Note: the PDK is modified. The flow below ran on IHP SG13G2 with a modified .lib file, in which the cells' delays, pin capacitances and power were randomly rescaled. The results are therefore not those of the original IHP SG13G2. The other PDK files (.lef, .gds, wire RC) are unchanged.

File: config.mk
export PLATFORM = ihp-sg13g2
export DESIGN_NAME = prf_free_list_flat
export DESIGN_NICKNAME = d
export VERILOG_FILES = /design/src/rtl/prf_free_list_pkg.sv /design/src/rtl/prf_free_list_if.sv /design/src/rtl/prf_fl_penc.sv /design/src/rtl/prf_free_list.sv /design/src/flat_wrapper.sv
export SDC_FILE = /design/constraint.sdc
export NUM_CORES = 1
export LEC_CHECK = 0
export BUFFER_PORTS_ARGS = -buffer_cell sg13g2_buf_2
export CELL_PAD_IN_SITES_DETAIL_PLACEMENT = 1
export CELL_PAD_IN_SITES_GLOBAL_PLACEMENT = 1
export CORE_MARGIN = 18
export CORE_UTILIZATION = 25
export DETAILED_ROUTE_END_ITERATION = 16
export GPL_TIMING_DRIVEN = 0
export LIB_FILES = /design/modified/sg13g2_stdcell_typ_1p20V_25C.lib
export MAX_ROUTING_LAYER = Metal4
export PLACE_DENSITY = 0.61
export SETUP_SLACK_MARGIN = 0.3
export SLEW_MARGIN = 20
export SYNTH_ARGS = -nofsm -noshare
export SYNTH_HDL_FRONTEND = slang
export SYNTH_SLANG_ARGS = --single-unit
File: constraint.sdc
create_clock -name clock -period 11.7 [get_ports clock]
set_clock_uncertainty 0.2 [all_clocks]
set_input_delay 2.34 -clock clock [delete_from_list [all_inputs] [get_ports clock]]
set_output_delay 2.34 -clock clock [all_outputs]
set_load 0.005 [all_outputs]
File: src/rtl/prf_free_list_pkg.sv
// prf_free_list_pkg: shared PRF sizing constants and bitmap helpers
package prf_free_list_pkg;
    localparam int PRF_size  = 64;
    localparam int PRF_width = $clog2(PRF_size);
    localparam int ARCH_regs = 32;

    localparam logic [PRF_size-1:0] RESET_LIST  = {{(PRF_size-ARCH_regs){1'b1}}, {ARCH_regs{1'b0}}};
    localparam logic [PRF_width:0]  RESET_COUNT = (PRF_width+1)'(PRF_size-ARCH_regs);

    function automatic logic [PRF_width:0] popcount(input logic [PRF_size-1:0] v);
        popcount = '0;
        for (int i = 0; i < PRF_size; i++) popcount += (PRF_width+1)'(v[i]);
    endfunction

    function automatic logic [PRF_size-1:0] onehot(input logic [PRF_width-1:0] idx);
        onehot = {{(PRF_size-1){1'b0}}, 1'b1} << idx;
    endfunction
endpackage

File: src/rtl/prf_free_list_if.sv
// prf_free_list_if: allocation, retire and recovery signals between RAT/ROB/RRAT and the free list
interface prf_free_list_if;
    import prf_free_list_pkg::*;
    logic                 RAT_alloc_req_in;
    logic                 ROB_retire_in;
    logic [PRF_width-1:0] ROB_retire_old_idx_in;
    logic                 ROB_mispredict_in;
    logic [PRF_size-1:0]  RRAT_PRF_FL_in;
    logic [PRF_width-1:0] free_idx_out;
    logic                 free_valid_out;
    logic                 alloc_grant_out;
    logic [PRF_width:0]   free_count_out;
    logic [PRF_size-1:0]  free_list_out;

    modport master (
        output RAT_alloc_req_in, ROB_retire_in, ROB_retire_old_idx_in, ROB_mispredict_in, RRAT_PRF_FL_in,
        input  free_idx_out, free_valid_out, alloc_grant_out, free_count_out, free_list_out
    );
    modport slave (
        input  RAT_alloc_req_in, ROB_retire_in, ROB_retire_old_idx_in, ROB_mispredict_in, RRAT_PRF_FL_in,
        output free_idx_out, free_valid_out, alloc_grant_out, free_count_out, free_list_out
    );
endinterface

File: src/rtl/prf_fl_penc.sv
// prf_fl_penc: lowest-index priority encoder; idx is 0 when nothing is set
module prf_fl_penc #(
    parameter int N = 64,
    parameter int W = 6
) (
    input  logic [N-1:0] req,
    output logic [W-1:0] idx,
    output logic         valid
);
    // scan downward so the lowest set bit is the last one written
    always_comb begin
        idx = '0;
        for (int i = N-1; i >= 0; i--) if (req[i]) idx = W'(i);
    end
    assign valid = |req;
endmodule

File: src/rtl/prf_free_list.sv
// prf_free_list: bitmap of free physical registers, lowest-index allocation, RRAT recovery
module prf_free_list
    import prf_free_list_pkg::*;
(
    input logic            clock,
    input logic            reset,
    prf_free_list_if.slave bus
);
    logic [PRF_size-1:0]  free_list, next_list, ret_mask, grant_mask;
    logic [PRF_width:0]   free_count, next_count;
    logic [PRF_width-1:0] free_idx;
    logic                 free_valid, grant, ret_new;

    prf_fl_penc #(.N(PRF_size), .W(PRF_width)) penc (.req(free_list), .idx(free_idx), .valid(free_valid));

    // next bitmap and count; a retire of an already-free index adds nothing to the count
    always_comb begin
        grant      = bus.RAT_alloc_req_in & free_valid & ~bus.ROB_mispredict_in;
        ret_mask   = bus.ROB_retire_in ? onehot(bus.ROB_retire_old_idx_in) : '0;
        grant_mask = grant ? onehot(free_idx) : '0;
        ret_new    = bus.ROB_retire_in & ~free_list[bus.ROB_retire_old_idx_in];
        next_list  = bus.ROB_mispredict_in ? (bus.RRAT_PRF_FL_in | ret_mask) : ((free_list & ~grant_mask) | ret_mask);
        next_count = bus.ROB_mispredict_in ? popcount(next_list)
                   : free_count + (PRF_width+1)'(ret_new) - (PRF_width+1)'(grant);
    end

    // state register; reset marks the architectural mappings busy
    always_ff @(posedge clock or posedge reset) begin
        if (reset) begin
            free_list  <= RESET_LIST;
            free_count <= RESET_COUNT;
        end else begin
            free_list  <= next_list;
            free_count <= next_count;
        end
    end

    assign bus.free_idx_out    = free_idx;
    assign bus.free_valid_out  = free_valid;
    assign bus.alloc_grant_out = grant;
    assign bus.free_count_out  = free_count;
    assign bus.free_list_out   = free_list;

    retire_of_free_idx: assert property (@(posedge clock) disable iff (reset)
        !(bus.ROB_retire_in && !bus.ROB_mispredict_in && free_list[bus.ROB_retire_old_idx_in]));
endmodule
File: src/flat_wrapper.sv
// flat-port wrapper written by rule: the top's interface ports become plain ports
module prf_free_list_flat import prf_free_list_pkg::*;
  (clock, reset, bus_RAT_alloc_req_in, bus_ROB_retire_in, bus_ROB_retire_old_idx_in, bus_ROB_mispredict_in, bus_RRAT_PRF_FL_in, bus_free_idx_out, bus_free_valid_out, bus_alloc_grant_out, bus_free_count_out, bus_free_list_out);
  prf_free_list_if bus_i ();
  input logic clock;
  input logic reset;
  input wire logic [$bits(bus_i.RAT_alloc_req_in)-1:0] bus_RAT_alloc_req_in;
  input wire logic [$bits(bus_i.ROB_retire_in)-1:0] bus_ROB_retire_in;
  input wire logic [$bits(bus_i.ROB_retire_old_idx_in)-1:0] bus_ROB_retire_old_idx_in;
  input wire logic [$bits(bus_i.ROB_mispredict_in)-1:0] bus_ROB_mispredict_in;
  input wire logic [$bits(bus_i.RRAT_PRF_FL_in)-1:0] bus_RRAT_PRF_FL_in;
  output wire logic [$bits(bus_i.free_idx_out)-1:0] bus_free_idx_out;
  output wire logic [$bits(bus_i.free_valid_out)-1:0] bus_free_valid_out;
  output wire logic [$bits(bus_i.alloc_grant_out)-1:0] bus_alloc_grant_out;
  output wire logic [$bits(bus_i.free_count_out)-1:0] bus_free_count_out;
  output wire logic [$bits(bus_i.free_list_out)-1:0] bus_free_list_out;
  assign bus_i.RAT_alloc_req_in = bus_RAT_alloc_req_in;
  assign bus_i.ROB_retire_in = bus_ROB_retire_in;
  assign bus_i.ROB_retire_old_idx_in = bus_ROB_retire_old_idx_in;
  assign bus_i.ROB_mispredict_in = bus_ROB_mispredict_in;
  assign bus_i.RRAT_PRF_FL_in = bus_RRAT_PRF_FL_in;
  assign bus_free_idx_out = bus_i.free_idx_out;
  assign bus_free_valid_out = bus_i.free_valid_out;
  assign bus_alloc_grant_out = bus_i.alloc_grant_out;
  assign bus_free_count_out = bus_i.free_count_out;
  assign bus_free_list_out = bus_i.free_list_out;
  prf_free_list u_core (.clock(clock), .reset(reset), .bus(bus_i));
endmodule
File: ihp-sg13g2_excerpts/config.mk
# Excerpt of ihp-sg13g2/config.mk
# The design's config.mk overrides what is set with ?=.
export DONT_USE_CELLS += \
sg13g2_lgcp_1 \
sg13g2_sighold \
sg13g2_slgcp_1 \
sg13g2_dfrbp_2
export IO_PLACER_V ?= Metal2
export IO_PLACER_H ?= Metal3
export MIN_ROUTING_LAYER    ?= Metal2
export MAX_ROUTING_LAYER    ?= Metal5
File: ihp-sg13g2_excerpts/tech.lef
# Excerpt of ihp-sg13g2/lef/sg13g2_tech.lef
LAYER Metal1
  TYPE ROUTING ;
  DIRECTION HORIZONTAL ;
  PITCH 0.42 ;
  WIDTH 0.16 ;
END Metal1
LAYER Metal2
  TYPE ROUTING ;
  DIRECTION VERTICAL ;
  PITCH 0.48 ;
  WIDTH 0.20 ;
END Metal2
LAYER Metal3
  TYPE ROUTING ;
  DIRECTION HORIZONTAL ;
  PITCH 0.42 ;
  WIDTH 0.20 ;
END Metal3
LAYER Metal4
  TYPE ROUTING ;
  DIRECTION VERTICAL ;
  PITCH 0.48 ;
  WIDTH 0.20 ;
END Metal4
LAYER Metal5
  TYPE ROUTING ;
  DIRECTION HORIZONTAL ;
  PITCH 0.42 ;
  WIDTH 0.20 ;
END Metal5
# Excerpt of ihp-sg13g2/lef/sg13g2_stdcell.lef
SITE CoreSite
  CLASS CORE ;
  SIZE 0.48 BY 3.78 ;
END CoreSite
File: ihp-sg13g2_excerpts/setRC.tcl
# Excerpt of ihp-sg13g2/setRC.tcl
# Resistance in kohm and capacitance in pF, per um of wire. Final timing uses extracted values instead.
set_layer_rc -layer Metal2 -resistance 2.53519E-03 -capacitance 1.69121E-04
set_layer_rc -layer Metal3 -resistance 1.54329E-03 -capacitance 1.82832E-04
set_layer_rc -layer Metal4 -resistance 6.31424E-04 -capacitance 1.66454E-04
set_layer_rc -layer Metal5 -resistance 6.84051E-04 -capacitance 8.57431E-05
set_wire_rc -signal -resistance 2.07259E-03 -capacitance 1.73072E-04
set_wire_rc -clock -resistance 2.48603E-03 -capacitance 1.44812E-04
File: ihp-sg13g2_excerpts/modified/cells.lib
/* Modified .lib (not the original IHP SG13G2 values) */
/* Excerpt of the modified library that the flow read. It holds, for a selection of cell families,
   the type with the most total area after synthesis of run 1. It also covers part of the worst
   setup path after layout of run 1. Some of that path's arcs have their delay table, with only the
   index points near the path's slews and loads. Where several tables fit an arc's edges, the
   slowest sets its delay; tables that set no delay on this path are left out. The other tables are
   samples, cut to their first index points. Other cells, attributes and tables are omitted. */
/* /design/modified/sg13g2_stdcell_typ_1p20V_25C.lib (modified) */
library (sg13g2_stdcell_typ_1p20V_25C) {
  delay_model : table_lookup;
  capacitive_load_unit (1,pf);
  leakage_power_unit : "1pW";
  time_unit : "1ns";
  voltage_unit : "1V";
  nom_voltage : 1.2;
  power_lut_template (POWER_7x7ds1) {
    variable_1 : input_transition_time;
    variable_2 : total_output_net_capacitance;
  }
  lu_table_template (TIMING_DELAY_7x7ds1) {
    variable_1 : input_net_transition;
    variable_2 : total_output_net_capacitance;
  }
  power_lut_template (passive_POWER_7x1ds1) {
    variable_1 : input_transition_time;
  }
  cell (sg13g2_a21oi_1) {
    area : 9.072;
    cell_leakage_power : 60.6728;
    pin (Y) {
      direction : "output";
      function : "!((A1*A2)+B1)";
    }
    pin (A1) {
      direction : "input";
      capacitance : 0.00409893;
      rise_capacitance : 0.00406085;
      fall_capacitance : 0.00413701;
    }
    pin (A2) {
      direction : "input";
      capacitance : 0.00414731;
      rise_capacitance : 0.00421032;
      fall_capacitance : 0.0040843;
    }
    pin (B1) {
      direction : "input";
      capacitance : 0.00391447;
      rise_capacitance : 0.00401037;
      fall_capacitance : 0.00381859;
    }
  }
  cell (sg13g2_a221oi_1) {
    area : 14.5152;
    pin (Y) {
      direction : "output";
      function : "!((A1*A2)+(B1*B2)+C1)";
      timing () {
        related_pin : "A2";
        timing_sense : negative_unate;
        timing_type : combinational;
        when : "(A1 * B1 * !B2 * !C1)";
        cell_rise (TIMING_DELAY_7x7ds1) {
          index_1 ("0.0186, 0.0966, 0.174");
          index_2 ("0.001, 0.0234, 0.039");
          values ( \
            "0.113876, 0.305548, 0.437289", \
            "0.142932, 0.335811, 0.46775", \
            "0.162672, 0.358293, 0.490443" \
          );
        }
      }
    }
    pin (A1) {
      direction : "input";
      capacitance : 0.00403451;
      rise_capacitance : 0.0040001;
      fall_capacitance : 0.00406892;
    }
    pin (A2) {
      direction : "input";
      capacitance : 0.00408336;
      rise_capacitance : 0.00414903;
      fall_capacitance : 0.0040177;
    }
    pin (B1) {
      direction : "input";
      capacitance : 0.00397736;
      rise_capacitance : 0.00396605;
      fall_capacitance : 0.00398868;
    }
    pin (B2) {
      direction : "input";
      capacitance : 0.004108;
      rise_capacitance : 0.00419594;
      fall_capacitance : 0.00402008;
    }
    pin (C1) {
      direction : "input";
      capacitance : 0.00388402;
      rise_capacitance : 0.00398938;
      fall_capacitance : 0.00377866;
    }
  }
  cell (sg13g2_and2_1) {
    area : 9.072;
    cell_leakage_power : 143.114;
    pin (X) {
      direction : "output";
      function : "(A*B)";
    }
    pin (A) {
      direction : "input";
      capacitance : 0.00266969;
      rise_capacitance : 0.00267159;
      fall_capacitance : 0.00266778;
    }
    pin (B) {
      direction : "input";
      capacitance : 0.00266293;
      rise_capacitance : 0.00271897;
      fall_capacitance : 0.00260688;
    }
  }
  cell (sg13g2_and3_1) {
    area : 12.7008;
    pin (X) {
      direction : "output";
      function : "(A*B*C)";
      timing () {
        related_pin : "C";
        timing_sense : positive_unate;
        timing_type : combinational;
        cell_fall (TIMING_DELAY_7x7ds1) {
          index_1 ("0.0966, 0.174");
          index_2 ("0.001, 0.0234, 0.039");
          values ( \
            "0.172157, 0.2672, 0.323994", \
            "0.213875, 0.311117, 0.368042" \
          );
        }
      }
    }
    pin (A) {
      direction : "input";
      capacitance : 0.00266251;
      rise_capacitance : 0.00265503;
      fall_capacitance : 0.00266997;
    }
    pin (B) {
      direction : "input";
      capacitance : 0.00264013;
      rise_capacitance : 0.00268436;
      fall_capacitance : 0.0025959;
    }
    pin (C) {
      direction : "input";
      capacitance : 0.0026486;
      rise_capacitance : 0.00270544;
      fall_capacitance : 0.00259177;
    }
  }
  cell (sg13g2_buf_1) {
    area : 7.2576;
    cell_leakage_power : 57.3648;
    pin (X) {
      direction : "output";
      function : "A";
      internal_power () {
        related_pin : "A";
        rise_power (POWER_7x7ds1) {
          index_1 ("0.0186, 0.0966");
          index_2 ("0.001, 0.0234");
          values ( \
            "0.00600014, 0.00643064", \
            "0.0057152, 0.00606807" \
          );
        }
      }
    }
    pin (A) {
      direction : "input";
      capacitance : 0.00321401;
      rise_capacitance : 0.00325568;
      fall_capacitance : 0.00317235;
    }
  }
  cell (sg13g2_buf_4) {
    area : 14.5152;
    pin (X) {
      direction : "output";
      function : "A";
      timing () {
        related_pin : "A";
        timing_sense : positive_unate;
        timing_type : combinational;
        cell_rise (TIMING_DELAY_7x7ds1) {
          index_1 ("0.0186, 0.0966");
          index_2 ("0.001, 0.0936, 0.156");
          values ( \
            "0.0680282, 0.140613, 0.182874", \
            "0.10806, 0.18178, 0.223821" \
          );
        }
      }
    }
    pin (A) {
      direction : "input";
      capacitance : 0.00525705;
      rise_capacitance : 0.00548006;
      fall_capacitance : 0.00503406;
    }
  }
  cell (sg13g2_dfrbpq_1) {
    area : 48.9888;
    cell_leakage_power : 474.78;
    pin (Q) {
      direction : "output";
      function : "IQ";
      timing () {
        related_pin : "CLK";
        timing_sense : non_unate;
        timing_type : rising_edge;
        cell_rise (TIMING_DELAY_7x7ds1) {
          index_1 ("0.0186, 0.0966");
          index_2 ("0.001, 0.0234, 0.039");
          values ( \
            "0.179759, 0.254789, 0.304603", \
            "0.222965, 0.298657, 0.348604" \
          );
        }
      }
    }
    pin (CLK) {
      direction : "input";
      capacitance : 0.00337901;
      rise_capacitance : 0.00362261;
      fall_capacitance : 0.00309481;
      internal_power () {
        rise_power (passive_POWER_7x1ds1) {
          index_1 ("0.0186, 0.0966, 0.174");
          values ( \
            "0.0141399, 0.0136454, 0.0136792" \
          );
        }
      }
    }
    pin (D) {
      direction : "input";
      capacitance : 0.00173194;
      rise_capacitance : 0.00171963;
      fall_capacitance : 0.00174426;
    }
    pin (RESET_B) {
      direction : "input";
      capacitance : 0.00620573;
      rise_capacitance : 0.00621784;
      fall_capacitance : 0.00619562;
    }
    ff (IQ,IQN) {
      clear : "RESET_B'";
      clocked_on : "CLK";
      next_state : "D";
    }
  }
  cell (sg13g2_inv_1) {
    area : 5.4432;
    cell_leakage_power : 68.0435;
    pin (Y) {
      direction : "output";
      function : "!(A)";
      timing () {
        related_pin : "A";
        timing_sense : negative_unate;
        timing_type : combinational;
        cell_rise (TIMING_DELAY_7x7ds1) {
          index_1 ("0.0186, 0.0966, 0.174");
          index_2 ("0.001, 0.0234, 0.039");
          values ( \
            "0.020976, 0.0865948, 0.1307", \
            "0.0406301, 0.129927, 0.175789", \
            "0.0504485, 0.164251, 0.215462" \
          );
        }
      }
    }
    pin (A) {
      direction : "input";
      capacitance : 0.00367034;
      rise_capacitance : 0.00373658;
      fall_capacitance : 0.00360411;
    }
  }
  cell (sg13g2_mux4_1) {
    area : 38.1024;
    cell_leakage_power : 251.087;
    pin (X) {
      direction : "output";
      function : "(A0*(!S0*!S1))+(A1*(S0*!S1))+(A2*(!S0*S1))+(A3*(S0*S1))";
      timing () {
        related_pin : "A0";
        timing_sense : positive_unate;
        timing_type : combinational;
        cell_rise (TIMING_DELAY_7x7ds1) {
          index_1 ("0.0186, 0.0966");
          index_2 ("0.001, 0.0234");
          values ( \
            "0.184241, 0.291015", \
            "0.228398, 0.335352" \
          );
        }
      }
    }
    pin (A0) {
      direction : "input";
      capacitance : 0.003478;
      rise_capacitance : 0.00353235;
      fall_capacitance : 0.00342365;
    }
    pin (A1) {
      direction : "input";
      capacitance : 0.00344968;
      rise_capacitance : 0.00350069;
      fall_capacitance : 0.00339867;
    }
    pin (A2) {
      direction : "input";
      capacitance : 0.00347631;
      rise_capacitance : 0.0035285;
      fall_capacitance : 0.00342413;
    }
    pin (A3) {
      direction : "input";
      capacitance : 0.00355351;
      rise_capacitance : 0.00360424;
      fall_capacitance : 0.00350277;
    }
    pin (S0) {
      direction : "input";
      capacitance : 0.010311;
      rise_capacitance : 0.0122883;
      fall_capacitance : 0.00833363;
    }
    pin (S1) {
      direction : "input";
      capacitance : 0.00627256;
      rise_capacitance : 0.00634163;
      fall_capacitance : 0.0062035;
    }
  }
  cell (sg13g2_nand2_1) {
    area : 7.2576;
    cell_leakage_power : 49.5598;
    pin (Y) {
      direction : "output";
      function : "!(A*B)";
    }
    pin (A) {
      direction : "input";
      capacitance : 0.00305909;
      rise_capacitance : 0.0031033;
      fall_capacitance : 0.00301487;
    }
    pin (B) {
      direction : "input";
      capacitance : 0.00315681;
      rise_capacitance : 0.00328179;
      fall_capacitance : 0.00303181;
    }
  }
  cell (sg13g2_nand4_1) {
    area : 10.8864;
    pin (Y) {
      direction : "output";
      function : "!(A*B*C*D)";
      timing () {
        related_pin : "C";
        timing_sense : negative_unate;
        timing_type : combinational;
        cell_fall (TIMING_DELAY_7x7ds1) {
          index_1 ("0.174, 0.3294");
          index_2 ("0.001, 0.0234, 0.039");
          values ( \
            "0.137495, 0.35075, 0.489203", \
            "0.167145, 0.40319, 0.546063" \
          );
        }
      }
    }
    pin (A) {
      direction : "input";
      capacitance : 0.00304329;
      rise_capacitance : 0.00307662;
      fall_capacitance : 0.00300995;
    }
    pin (B) {
      direction : "input";
      capacitance : 0.00319096;
      rise_capacitance : 0.0032934;
      fall_capacitance : 0.00308851;
    }
    pin (C) {
      direction : "input";
      capacitance : 0.00321081;
      rise_capacitance : 0.00332673;
      fall_capacitance : 0.0030949;
    }
    pin (D) {
      direction : "input";
      capacitance : 0.0031793;
      rise_capacitance : 0.00330855;
      fall_capacitance : 0.00305007;
    }
  }
  cell (sg13g2_nor2_1) {
    area : 7.2576;
    cell_leakage_power : 72.1434;
    pin (Y) {
      direction : "output";
      function : "!(A+B)";
    }
    pin (A) {
      direction : "input";
      capacitance : 0.00367922;
      rise_capacitance : 0.00364474;
      fall_capacitance : 0.00371371;
    }
    pin (B) {
      direction : "input";
      capacitance : 0.00353206;
      rise_capacitance : 0.00362125;
      fall_capacitance : 0.00344286;
    }
  }
  cell (sg13g2_nor4_2) {
    area : 21.7728;
    pin (Y) {
      direction : "output";
      function : "!(A+B+C+D)";
      timing () {
        related_pin : "A";
        timing_sense : negative_unate;
        timing_type : combinational;
        cell_rise (TIMING_DELAY_7x7ds1) {
          index_1 ("0.0966, 0.174");
          index_2 ("0.001, 0.0468");
          values ( \
            "0.121627, 0.366787", \
            "0.136449, 0.384172" \
          );
        }
      }
    }
    pin (A) {
      direction : "input";
      capacitance : 0.00696824;
      rise_capacitance : 0.00688774;
      fall_capacitance : 0.00704873;
    }
    pin (B) {
      direction : "input";
      capacitance : 0.00691776;
      rise_capacitance : 0.00689677;
      fall_capacitance : 0.00693874;
    }
    pin (C) {
      direction : "input";
      capacitance : 0.00686319;
      rise_capacitance : 0.00689718;
      fall_capacitance : 0.0068292;
    }
    pin (D) {
      direction : "input";
      capacitance : 0.0066961;
      rise_capacitance : 0.0069196;
      fall_capacitance : 0.0064726;
    }
  }
  cell (sg13g2_o21ai_1) {
    area : 9.072;
    cell_leakage_power : 73.4512;
    pin (Y) {
      direction : "output";
      function : "!((A1+A2)*B1)";
      timing () {
        related_pin : "A2";
        timing_sense : negative_unate;
        timing_type : combinational;
        cell_rise (TIMING_DELAY_7x7ds1) {
          index_1 ("0.174, 0.3294, 0.6408, 1.263");
          index_2 ("0.001, 0.0234");
          values ( \
            "0.143275, 0.378569", \
            "0.18259, 0.463969", \
            "0.240615, 0.600319", \
            "0.324758, 0.795726" \
          );
        }
      }
      internal_power () {
        related_pin : "B1";
        rise_power (POWER_7x7ds1) {
          index_1 ("0.0186, 0.0966");
          index_2 ("0.001, 0.0234, 0.039");
          values ( \
            "0.00126008, 0.0016422, 0.00163653", \
            "0.00114597, 0.00146658, 0.00149558" \
          );
        }
      }
    }
    pin (A1) {
      direction : "input";
      capacitance : 0.00333783;
      rise_capacitance : 0.00342954;
      fall_capacitance : 0.00324613;
    }
    pin (A2) {
      direction : "input";
      capacitance : 0.00330719;
      rise_capacitance : 0.00349226;
      fall_capacitance : 0.00312212;
    }
    pin (B1) {
      direction : "input";
      capacitance : 0.00317753;
      rise_capacitance : 0.00326662;
      fall_capacitance : 0.00308844;
    }
  }
  cell (sg13g2_or2_1) {
    area : 9.072;
    cell_leakage_power : 108.001;
    pin (X) {
      direction : "output";
      function : "(A+B)";
      timing () {
        related_pin : "A";
        timing_sense : positive_unate;
        timing_type : combinational;
        cell_rise (TIMING_DELAY_7x7ds1) {
          index_1 ("0.0186, 0.0966, 0.174");
          index_2 ("0.001, 0.0234");
          values ( \
            "0.0586214, 0.127235", \
            "0.0972716, 0.166429", \
            "0.122197, 0.192259" \
          );
        }
      }
    }
    pin (A) {
      direction : "input";
      capacitance : 0.00308594;
      rise_capacitance : 0.00307413;
      fall_capacitance : 0.00309774;
    }
    pin (B) {
      direction : "input";
      capacitance : 0.0028714;
      rise_capacitance : 0.0029362;
      fall_capacitance : 0.00280659;
    }
  }
  cell (sg13g2_xnor2_1) {
    area : 14.5152;
    cell_leakage_power : 161.657;
    pin (Y) {
      direction : "output";
      function : "!(A^B)";
      timing () {
        related_pin : "A";
        timing_sense : non_unate;
        timing_type : combinational;
        cell_rise (TIMING_DELAY_7x7ds1) {
          index_1 ("0.3294, 0.6408");
          index_2 ("0.001, 0.0234, 0.039");
          values ( \
            "0.193789, 0.469864, 0.623976", \
            "0.239572, 0.595444, 0.773597" \
          );
        }
      }
    }
    pin (A) {
      direction : "input";
      capacitance : 0.00601532;
      rise_capacitance : 0.00605083;
      fall_capacitance : 0.0059798;
    }
    pin (B) {
      direction : "input";
      capacitance : 0.00544449;
      rise_capacitance : 0.00546728;
      fall_capacitance : 0.0054217;
    }
  }
}
# results with the modified .lib
* Word-level counts from Yosys, hierarchy flattened
Cells that the tools add are included. W data, S select, Z words.
Storage, ports and cells: ROM bits 0, word-level logic and storage cells 150, bits in registers 71, latch bits 0, output and inout bits 79, memories 0, RAM bits 0
Cells by class: bitwise gates (word level) 9, add/subtract/negate cells 65, div/mod/pow operators 0, muxes and demuxes 70, multiply operators 0, equality and inequality tests 0, reductions and logical operators 1, $lt $le $gt $ge 1, shift-type cells 2
Operator list (number):
- $add A7 B1 Y7 | 63
- $mux W6 | 64
- $mux W64 | 3
- $or A64 B64 Y64 | 2
- $shl A1 B6 Y64 const A | 2
- $and A64 B64 Y64 | 1
- $not A64 Y64 | 1
- $reduce_or A64 Y1 | 1
- $lt A6 B7 Y1 const B | 1
- $mux W7 | 1
- $sub A7 B1 Y7 | 1
- $bmux W1 S6 | 1
- $and A1 B1 Y1 | 3
- $add A1 B1 Y2 | 1
- $not A1 Y1 | 2
- $mux W1 | 1

* Logic depth before layout (Yosys ltp)
Gate-level depths: netlist of run 1.
depth after elaboration 134, gate-level depth with buffers 36, mapped depth without buffers 27

* Cells and area by module
A second synthesis of run 1 with hierarchy kept.
Second synthesis, totals: cells, all modules 1247, area, all modules 15652.1 um2
By module, submodules not included:
- prf_free_list | cells an instance 1089, times used 1, area an instance 14173.4 um2, sequential area each 3478.2 um2
- prf_fl_penc | cells an instance 158, times used 1, area an instance 1478.7 um2, sequential area each 0.0 um2

* Worst setup path after synthesis of run 1
Ideal clock, no wire load.
kind in2reg, start point input bus_ROB_mispredict_in, end point register u_core.free_count[5] (netlist: u_core.bus.free_count_out[5]), stages on the path 28, buffers on the path 5, required time 11.354 ns, arrival 7.567 ns, setup time 0.146 ns, slack 3.787 ns, cell sequence buf_4 nor2_2 and3_1 buf_4 and2_2 buf_4 a21o_2 nand4_1 a221oi_1 xor2_1 xor2_1 xnor2_1 o21ai_1 o21ai_1 xor2_1 xnor2_1 o21ai_1 buf_4 nand2_2 xor2_1 xnor2_1 and4_1 or4_1 buf_4 a221oi_1 nor4_2 xor2_1 o21ai_1
Between the ends: longest elaborated chain between the ends 71
Ends and longest elaborated chain:
- start: declaration | line flat_wrapper.sv:10 | input wire logic [$bits(bus_i.ROB_mispredict_in)-1:0] bus_ROB_mispredict_in;
- $not A1 Y1 | line prf_free_list.sv:18 | grant = bus.RAT_alloc_req_in & free_valid & ~bus.ROB_mispredict_in;
- $and A1 B1 Y1 | line prf_free_list.sv:18
- $mux W64 | line prf_free_list.sv:20 | grant_mask = grant ? onehot(free_idx) : '0;
- $not A64 Y64 | line prf_free_list.sv:22 | next_list = bus.ROB_mispredict_in ? (bus.RRAT_PRF_FL_in | ret_mask) : ((free_list & ~grant_mask) | ret_mask);
- $and A64 B64 Y64 | line prf_free_list.sv:22
- $or A64 B64 Y64 | line prf_free_list.sv:22
- $mux W64 | line prf_free_list.sv:22
- $add A1 B1 Y2 | line prf_free_list_pkg.sv:12 | for (int i = 0; i < PRF_size; i++) popcount += (PRF_width+1)'(v[i]);
- $add A7 B1 Y7 (62 in series) | line prf_free_list_pkg.sv:12
- $mux W7 (*) | line prf_free_list.sv:23 | next_count = bus.ROB_mispredict_in ? popcount(next_list)
- end signal: assignment | line prf_free_list.sv:34 | free_count <= next_count;
- end: declaration | line prf_free_list.sv:10 | logic [PRF_width:0] free_count, next_count;
Mark *: on every way between the ends. The rest lies on a longest branch, timed or not.

* Worst setup path in the final report of run 1
Ends and elaborated chain as after synthesis.

* Cells and area after synthesis of run 1, for the excerpt's cell types
Instances and area:
- dfrbpq_1 | number 71, area of all instances 3478.2 um2
- o21ai_1 | number 144, area of all instances 1306.4 um2
- buf_1 | number 154, area of all instances 1117.7 um2
- xnor2_1 | number 77, area of all instances 1117.7 um2
- a21oi_1 | number 101, area of all instances 916.3 um2
- nand2_1 | number 114, area of all instances 827.4 um2
- mux4_1 | number 21, area of all instances 800.2 um2
- nor2_1 | number 103, area of all instances 747.5 um2
- a221oi_1 | number 47, area of all instances 682.2 um2
- inv_1 | number 95, area of all instances 517.1 um2
- nand4_1 | number 43, area of all instances 468.1 um2
- and2_1 | number 51, area of all instances 462.7 um2
- and3_1 | number 19, area of all instances 241.3 um2
- or2_1 | number 26, area of all instances 235.9 um2
- buf_4 | number 13, area of all instances 188.7 um2
- nor4_2 | number 7, area of all instances 152.4 um2
- types not in the excerpt (25) | number 404, area of all instances 4642.8 um2
- total | number 1490, area of all instances 17902.4 um2

* Worst setup path after layout of run 1, arc by arc
Extracted parasitics: loads include the wires, and delays are computed at the effective capacitance, not at the whole load.
Launch: kind in2reg, arrival at the input port 2.3400 ns
Arcs:
- buf_4 | pins A->X, edges rise->rise, wire delay to the input 0.0002 ns, input transition 0.0003 ns, fanout 3, output load 0.0243 pF, arc delay 0.0766 ns
- buf_1 | pins A->X, edges rise->rise, wire delay to the input 0.0004 ns, input transition 0.0376 ns, fanout 8, output load 0.0791 pF, arc delay 0.2651 ns
- buf_1 | pins A->X, edges rise->rise, wire delay to the input 0.0057 ns, input transition 0.3123 ns, fanout 3, output load 0.0334 pF, arc delay 0.2174 ns
- buf_1 | pins A->X, edges rise->rise, wire delay to the input 0.0001 ns, input transition 0.1375 ns, fanout 8, output load 0.0825 pF, arc delay 0.3105 ns
- buf_1 | pins A->X, edges rise->rise, wire delay to the input 0.0046 ns, input transition 0.3254 ns, fanout 3, output load 0.0186 pF, arc delay 0.1795 ns
- buf_1 | pins A->X, edges rise->rise, wire delay to the input 0.0001 ns, input transition 0.0845 ns, fanout 8, output load 0.0608 pF, arc delay 0.2371 ns
- buf_1 | pins A->X, edges rise->rise, wire delay to the input 0.0010 ns, input transition 0.2415 ns, fanout 3, output load 0.0236 pF, arc delay 0.1774 ns
- buf_1 | pins A->X, edges rise->rise, wire delay to the input 0.0003 ns, input transition 0.0994 ns, fanout 8, output load 0.0806 pF, arc delay 0.2952 ns
- buf_1 | pins A->X, edges rise->rise, wire delay to the input 0.0005 ns, input transition 0.3182 ns, fanout 3, output load 0.0194 pF, arc delay 0.1804 ns
- buf_1 | pins A->X, edges rise->rise, wire delay to the input 0.0004 ns, input transition 0.0872 ns, fanout 8, output load 0.0835 pF, arc delay 0.2984 ns
- buf_1 | pins A->X, edges rise->rise, wire delay to the input 0.0038 ns, input transition 0.3291 ns, fanout 3, output load 0.0291 pF, arc delay 0.2094 ns
- buf_1 | pins A->X, edges rise->rise, wire delay to the input 0.0002 ns, input transition 0.1210 ns, fanout 8, output load 0.0582 pF, arc delay 0.2425 ns
- [10 not listed]
- xnor2_1 | pins B->Y, edges rise->rise, wire delay to the input 0.0001 ns, input transition 0.2841 ns, fanout 5, output load 0.0310 pF, arc delay 0.5413 ns
- xnor2_1 | pins A->Y, edges rise->rise, wire delay to the input 0.0008 ns, input transition 0.4826 ns, fanout 5, output load 0.0226 pF, arc delay 0.5195 ns
- xor2_1 | pins B->X, edges rise->fall, wire delay to the input 0.0003 ns, input transition 0.4240 ns, fanout 5, output load 0.0277 pF, arc delay 0.5118 ns
- o21ai_1 | pins A2->Y, edges fall->rise, wire delay to the input 0.0004 ns, input transition 0.3851 ns, fanout 2, output load 0.0113 pF, arc delay 0.3285 ns
- nand4_1 | pins C->Y, edges rise->fall, wire delay to the input 0.0002 ns, input transition 0.2543 ns, fanout 1, output load 0.0037 pF, arc delay 0.1802 ns
- and3_1 | pins C->X, edges fall->fall, wire delay to the input 0.0000 ns, input transition 0.1181 ns, fanout 1, output load 0.0050 pF, arc delay 0.2010 ns
- buf_1 | pins A->X, edges fall->fall, wire delay to the input 0.0000 ns, input transition 0.0473 ns, fanout 3, output load 0.0156 pF, arc delay 0.0970 ns
- a221oi_1 | pins A2->Y, edges fall->rise, wire delay to the input 0.0001 ns, input transition 0.0547 ns, fanout 3, output load 0.0170 pF, arc delay 0.2649 ns
- a221oi_1 | pins A1->Y, edges rise->fall, wire delay to the input 0.0003 ns, input transition 0.2589 ns, fanout 1, output load 0.0081 pF, arc delay 0.1672 ns
- nor4_2 | pins A->Y, edges fall->rise, wire delay to the input 0.0001 ns, input transition 0.1275 ns, fanout 1, output load 0.0106 pF, arc delay 0.1790 ns
- xor2_1 | pins A->X, edges rise->rise, wire delay to the input 0.0002 ns, input transition 0.1336 ns, fanout 1, output load 0.0088 pF, arc delay 0.2650 ns
- o21ai_1 | pins A2->Y, edges rise->fall, wire delay to the input 0.0001 ns, input transition 0.1649 ns, fanout 1, output load 0.0046 pF, arc delay 0.1228 ns
End of the path: arrival 10.5670 ns, required time 11.6913 ns, slack 1.1243 ns

# results with the modified .lib
==> results.json, run 1 <==
{
  "rrSetupSlack_ps": 3390,
  "antenna_left": 0,
  "worstHoldPathType": "register to register",
  "syn_area_per_cell_um2": 12.0,
  "ys_ff_latch": 71,
  "wl_metal4_um": 5600,
  "fmax_mhz": 94.6,
  "dp.cells": 1687,
  "finalSetupViolCount": 0,
  "endpoint": "u_core.bus.free_count_out[5]",
  "arrival_ps": 10570,
  "area_growth_pct": 14.1,
  "die_h_um": 304,
  "routabilityCongestion": 0.678,
  "switching_power_mw": 1.34,
  "hold_slack_ps": 305,
  "critical_path_buf_inv_count": 19,
  "wl_metal3_um": 28800,
  "reg2regPathDepth": 30,
  "worst_slack_ps": 1120,
  "grt_pass1_vias": 12300,
  "synth_fp_nets": 1565,
  "critPathMaxStageDelay_ps": 540,
  "numClockSinks": 71,
  "cts.path.max_buffers": 2,
  "syn_area_um2": 17900,
  "first_iter_violations": 1133,
  "p_per_area_nw_per_um2": 136,
  "synth.distinct_cells": 41,
  "clk_pin_slew_ps": 30,
  "synthTopCellsByCount": "buf_1 (154), o21ai_1 (144), nand2_1 (114)",
  "layout-drive-gt1-share": 0.125,
  "cts_buffers": 17,
  "ctsHoldBuffers": 0,
  "fillers": 5511,
  "placed_cell_area_um2": 19600,
  "multi_input_area_um2": 12400,
  "rsz0062_at_grt": "no",
  "die_w_um": 304,
  "period_needed_ps": 10580,
  "netlist_top_cells_area": "dfrbpq_1 (19%), o21ai_1 (7.3%), buf_1 (6.2%)",
  "leakage_nw": 2470,
  "crit_path_start_kind": "input pin",
  "violations": "fanout limit",
  "path_delay_family": "buffers and inverters",
  "p_total_mw": 2.78,
  "drc": 0,
  "synth_top_area_frac": 0.194,
  "n_antenna_cell": 0,
  "cts_tree": "built",
  "grt_pass1_wl_um": 102000,
  "clk_latency_ps": 350,
  "reg2reg_to": "u_core.bus.free_count_out[5]",
  "pre_cts_slack_ps": 362,
  "io_buffer_count": 149,
  "cp-end-kind": "register",
  "crit_path_start": "bus_ROB_mispredict_in",
  "dp_hpwl_um": 60900,
  "crit_type": "input pin to register",
  "tns_ps": 0,
  "vias_per_cell": 7.23,
  "combPwrFrac": 0.692,
  "critPathSlowestCell": "xnor2_1",
  "wl_um": 71200,
  "initial_core_util": 0.253,
  "reg2reg_from": "u_core.bus.free_list_out[55]",
  "sequentialPowerShare": 0.185,
  "status": "finished, violations left",
  "synthCells": 1490,
  "hold_viol": 0,
  "critPathRequiredTime_ps": 11690,
  "finalInstanceArea_um2": 20400,
  "crit_top_cell": "buf_1",
  "rows": 70,
  "internal_power_mw": 1.44,
  "slew_viol_final": 0,
  "yosysSeqAreaShare": 0.194,
  "vias": 12400,
  "fp.coreArea_um2": 70700,
  "post_drt_wl_per_cell_um": 41.5,
  "dr.pass1.iters": 4,
  "pwr-share-clk": 0.124,
  "path_max_fanout": 8,
  "grt_use_total": 0.137,
  "wirelength_metal2_um": 36800,
  "synth_most_common_cell": "buf_1",
  "cts-root-buf": "buf_8",
  "tapCellCount": 0,
  "antenna_found_initial": 0,
  "synth-main-ff-cell": "dfrbpq_1",
  "design.die.area_um2": 92200,
  "synth.largest_area_cell": "dfrbpq_1",
  "drv_fanout": 1,
  "area.sequential_um2": 3480,
  "ir_worst_vdd_mv": 2.49,
  "fin_cells": 1715,
  "tightest_slew_ps": 642,
  "nNetsFinal": 1783,
  "maxCapViolations": 0,
  "switching_share": 0.481,
  "max-slew-margin-rel": 0.744,
  "fin_crit_sh": 0.904,
  "yosysWarningCount": 1,
  "cp.depth": 34,
  "post-route-util": 0.289,
  "io_pins": 154,
  "grt_overflow_total": 0,
  "htree_levels": 4,
  "grt_max_degree": 17
}
placed cells by master, fill, tap and decap left out, drive strengths merged, types with 32 or more instances in the layout:
cell / n
buf: 394
o21ai: 144
nand2: 118
nor2: 108
inv: 105
a21oi: 102
xnor2: 77
dfrbpq: 71
nor3: 57
a22oi: 55
and2: 52
a221oi: 47
nand3: 46
nand4: 43
nor4: 38
a21o: 35
nand2b: 34
xor2: 32
area by class of cell:
class,count,share of cell area
buffer,178,0.0738
multi-input combinational,1145,0.607
inverter,96,0.0257
sequential,71,0.170
timing repair buffer,199,0.0843
clock inverter,9,0.00240
clock buffer,17,0.0367
metal layers:
layer	global-route usage	up-vias	share of wire
Metal2	0.254	6123	0.52
Metal4	0.0144	0	0.079
Metal1	-	5733	-
Metal5	-	-	0
Metal3	0.141	539	0.40
power by group through the flow:
| stage | combinational [mW] | clock, mW | sequential [mW] |
|---|---|---|---|
| after CTS | 1.91 | 0.344 | 0.513 |
| after global routing | 2.11 | 0.356 | 0.517 |
| after global placement | 1.84 | 0 | 0.519 |
| final | 1.92 | 0.344 | 0.513 |
| after floorplan | 1.48 | 0 | 0.509 |
| after detailed placement | 1.90 | 0 | 0.517 |
tightest hold or removal path, delay by kind of cell (launching register included):
family / cells / cell delay (ps)
xor+xnor: 1 / 120
simple gates: 1 / 60
compound gates: 1 / 60
flops: 1 / 220
state kept, by name, summed over array words and instances, names as in the netlist:
signal                     flops
u_core.bus.free_list_out      64
u_core.bus.free_count_out      7
what timing repair did:
| item | 4_1_cts | 5_1_grt |
|---|---|---|
| setup buffers | 0 | 2 |
| endpoints found under the setup margin | 0 | 2 |
| resized for setup | 0 | 0 |
worst min path at each step:
stage               cells after the start  slack, ps                            to                          from
floorplan                               3        250  u_core.bus.free_count_out[6]  u_core.bus.free_count_out[6]
global placement                        3        300  u_core.bus.free_count_out[6]  u_core.bus.free_count_out[6]
detailed placement                      3        300  u_core.bus.free_count_out[6]  u_core.bus.free_count_out[6]
CTS                                     3        310  u_core.bus.free_count_out[6]  u_core.bus.free_count_out[6]
global route                            3        370  u_core.bus.free_count_out[6]  u_core.bus.free_count_out[6]
finish                                  3        310  u_core.bus.free_count_out[6]  u_core.bus.free_count_out[6]
logic make-up after synthesis:
family,synth area share
flip-flops,0.194
buffers and inverters,0.114
AND/OR/NAND/NOR,0.316
multiplexers,0.0670
XOR/XNOR,0.0884
AO/OA/AOI/OAI,0.221
No activity file was read; power rests on OpenSTA's default activity.
==> run 2, diff against run 1 <==
--- a/config.mk
+++ b/config.mk
@@ -10,6 +10,7 @@
 export CELL_PAD_IN_SITES_GLOBAL_PLACEMENT = 1
 export CORE_MARGIN = 18
 export CORE_UTILIZATION = 25
+export CTS_BUF_LIST = sg13g2_buf_8
 export DETAILED_ROUTE_END_ITERATION = 16
 export GPL_TIMING_DRIVEN = 0
 export LIB_FILES = /design/modified/sg13g2_stdcell_typ_1p20V_25C.lib
# results with the modified .lib
==> results.json, run 2 (synthesized netlist as in run 1, its figures left out) <==
{
  "ctsHoldBuffers": 0,
  "reg2regPathDepth": 30,
  "htree_levels": 4,
  "largest_reg_flops": 64,
  "path_max_fanout": 8,
  "finalSetupViolCount": 0,
  "cts_tree": "built",
  "cts_buffers": 17,
  "final_common_cell": "buf_1",
  "crit_type": "input pin to register",
  "placed_cell_area_um2": 19600,
  "multi_input_area_um2": 12400,
  "status": "finished, violations left",
  "rows": 70,
  "arrival_ps": 10510,
  "design.die.area_um2": 92200,
  "nNetsFinal": 1783,
  "layout-drive-gt1-share": 0.125,
  "min_from": "u_core.bus.free_count_out[6]",
  "wirelength_metal2_um": 36500,
  "reg2reg_from": "u_core.bus.free_list_out[55]",
  "critPathRequiredTime_ps": 11610,
  "die_w_um": 304,
  "fin_crit_sh": 0.905,
  "wl_metal3_um": 28700,
  "fp.coreArea_um2": 70700,
  "critPathSlowestCell": "xnor2_1",
  "dr.pass1.iters": 5,
  "hold_viol": 0,
  "leakage_nw": 2480,
  "tapCellCount": 0,
  "numClockSinks": 71,
  "dp_hpwl_um": 60900,
  "fmax_mhz": 94.4,
  "hold_path_depth": 3,
  "n_antenna_cell": 0,
  "postCtsSetupBuffers": 0,
  "grt_pass1_wl_um": 102000,
  "io_pins": 154,
  "initial_core_util": 0.253,
  "antenna_found_initial": 0,
  "grt_use_total": 0.137,
  "wl_um": 71100,
  "rsz0062_at_grt": "no",
  "fillers": 5534,
  "violations": "fanout limit",
  "io_buffer_count": 149,
  "hold_slack_ps": 304,
  "tns_ps": 0,
  "maxCapViolations": 0,
  "antenna_left": 0,
  "max-slew-margin-rel": 0.744,
  "drc": 0,
  "first_iter_violations": 1124,
  "area.sequential_um2": 3480,
  "area_growth_pct": 12.1,
  "crit_top_cell": "buf_1",
  "period_needed_ps": 10590,
  "slew_viol_final": 0,
  "finalInstanceArea_um2": 20100,
  "p_per_area_nw_per_um2": 132,
  "grt_pass1_vias": 12300,
  "wl_metal4_um": 5930,
  "cts-root-buf": "buf_8",
  "crit_path_start_kind": "input pin",
  "ctsResizeCount": 0,
  "clk_latency_ps": 270,
  "layout_common_cells": "buf_1 (203), buf_2 (156), o21ai_1 (144)",
  "critPathMaxStageDelay_ps": 480,
  "hold_end": "u_core.bus.free_count_out[6]",
  "reg2reg_to": "u_core.bus.free_count_out[5]",
  "rrSetupSlack_ps": 3410,
  "grt_max_degree": 17,
  "cts.path.max_buffers": 2,
  "ir_worst_vdd_mv": 2.45,
  "grt_overflow_total": 0,
  "worstHoldPathType": "register to register",
  "drv_fanout": 1,
  "top_layer": "Metal4",
  "die_h_um": 304,
  "post-route-util": 0.284,
  "vias_per_cell": 7.24,
  "post_drt_wl_per_cell_um": 41.5,
  "routabilityCongestion": 0.678,
  "vias": 12400,
  "cp-end-kind": "register",
  "clk_pin_slew_ps": 30,
  "tightest_slew_ps": 642
}
-- run 2: cell count changes in the layout (fill, tap and decap cells not counted) --
cell,delta
buf_16,-16
buf_8,+16
-- run 2: report_power, final --
| group | internal (mW) | total [mW] | switching (mW) |
|---|---|---|---|
| Clock | 0.114 | 0.216 | 0.0999 |
| Sequential | 0.487 | 0.513 | 0.0258 |
| Combinational | 0.734 | 1.92 | 1.19 |
-- run 2: cell type report --
| cell class | count | area share |
|---|---|---|
| buffer | 178 | 0.0751 |
| clock buffer | 17 | 0.0200 |
| clock inverter | 9 | 0.00244 |
| inverter | 96 | 0.0261 |
| timing repair buffer | 199 | 0.0858 |
| sequential | 71 | 0.173 |
| multi-input combinational | 1145 | 0.617 |
-- run 2: how the worst max path moves through the flow --
stage                                startpoint                           end  slack [ps]  cells after the start
after CTS                 bus_ROB_mispredict_in  u_core.bus.free_count_out[5]         580                     33
final                     bus_ROB_mispredict_in  u_core.bus.free_count_out[5]        1110                     33
after global routing      bus_ROB_mispredict_in  u_core.bus.free_count_out[5]         610                     33
after detailed placement  bus_ROB_mispredict_in  u_core.bus.free_count_out[5]         360                     33
after global placement    bus_ROB_mispredict_in  u_core.bus.free_count_out[5]        1510                     25
after floorplan           bus_ROB_mispredict_in  u_core.bus.free_count_out[5]        3790                     28
-- run 2: metal layers --
| metal | GRT usage | vias up |
|---|---|---|
| Metal5 | - | - |
| Metal2 | 0.254 | 6098 |
| Metal4 | 0.0143 | 0 |
| Metal3 | 0.141 | 595 |
| Metal1 | - | 5731 |
-- run 2: metrics by stage --
step	worst slack [ps]	std cells	power, mW
floorplan	3790	1490	1.99
global placement	1510	1639	2.36
detailed placement	362	1687	2.42
CTS	584	1713	2.64
global route	608	1715	2.85
finish	1110	1715	2.65
-- run 2: critical path: cells and delay by family --
family / cells / cell delay (ps)
buffers and inverters: 17 / 3730
xor gates and xnor gates: 6 / 2030
and+or+nand+nor: 5 / 1250
AOI/OAI and AO/OA: 5 / 1160
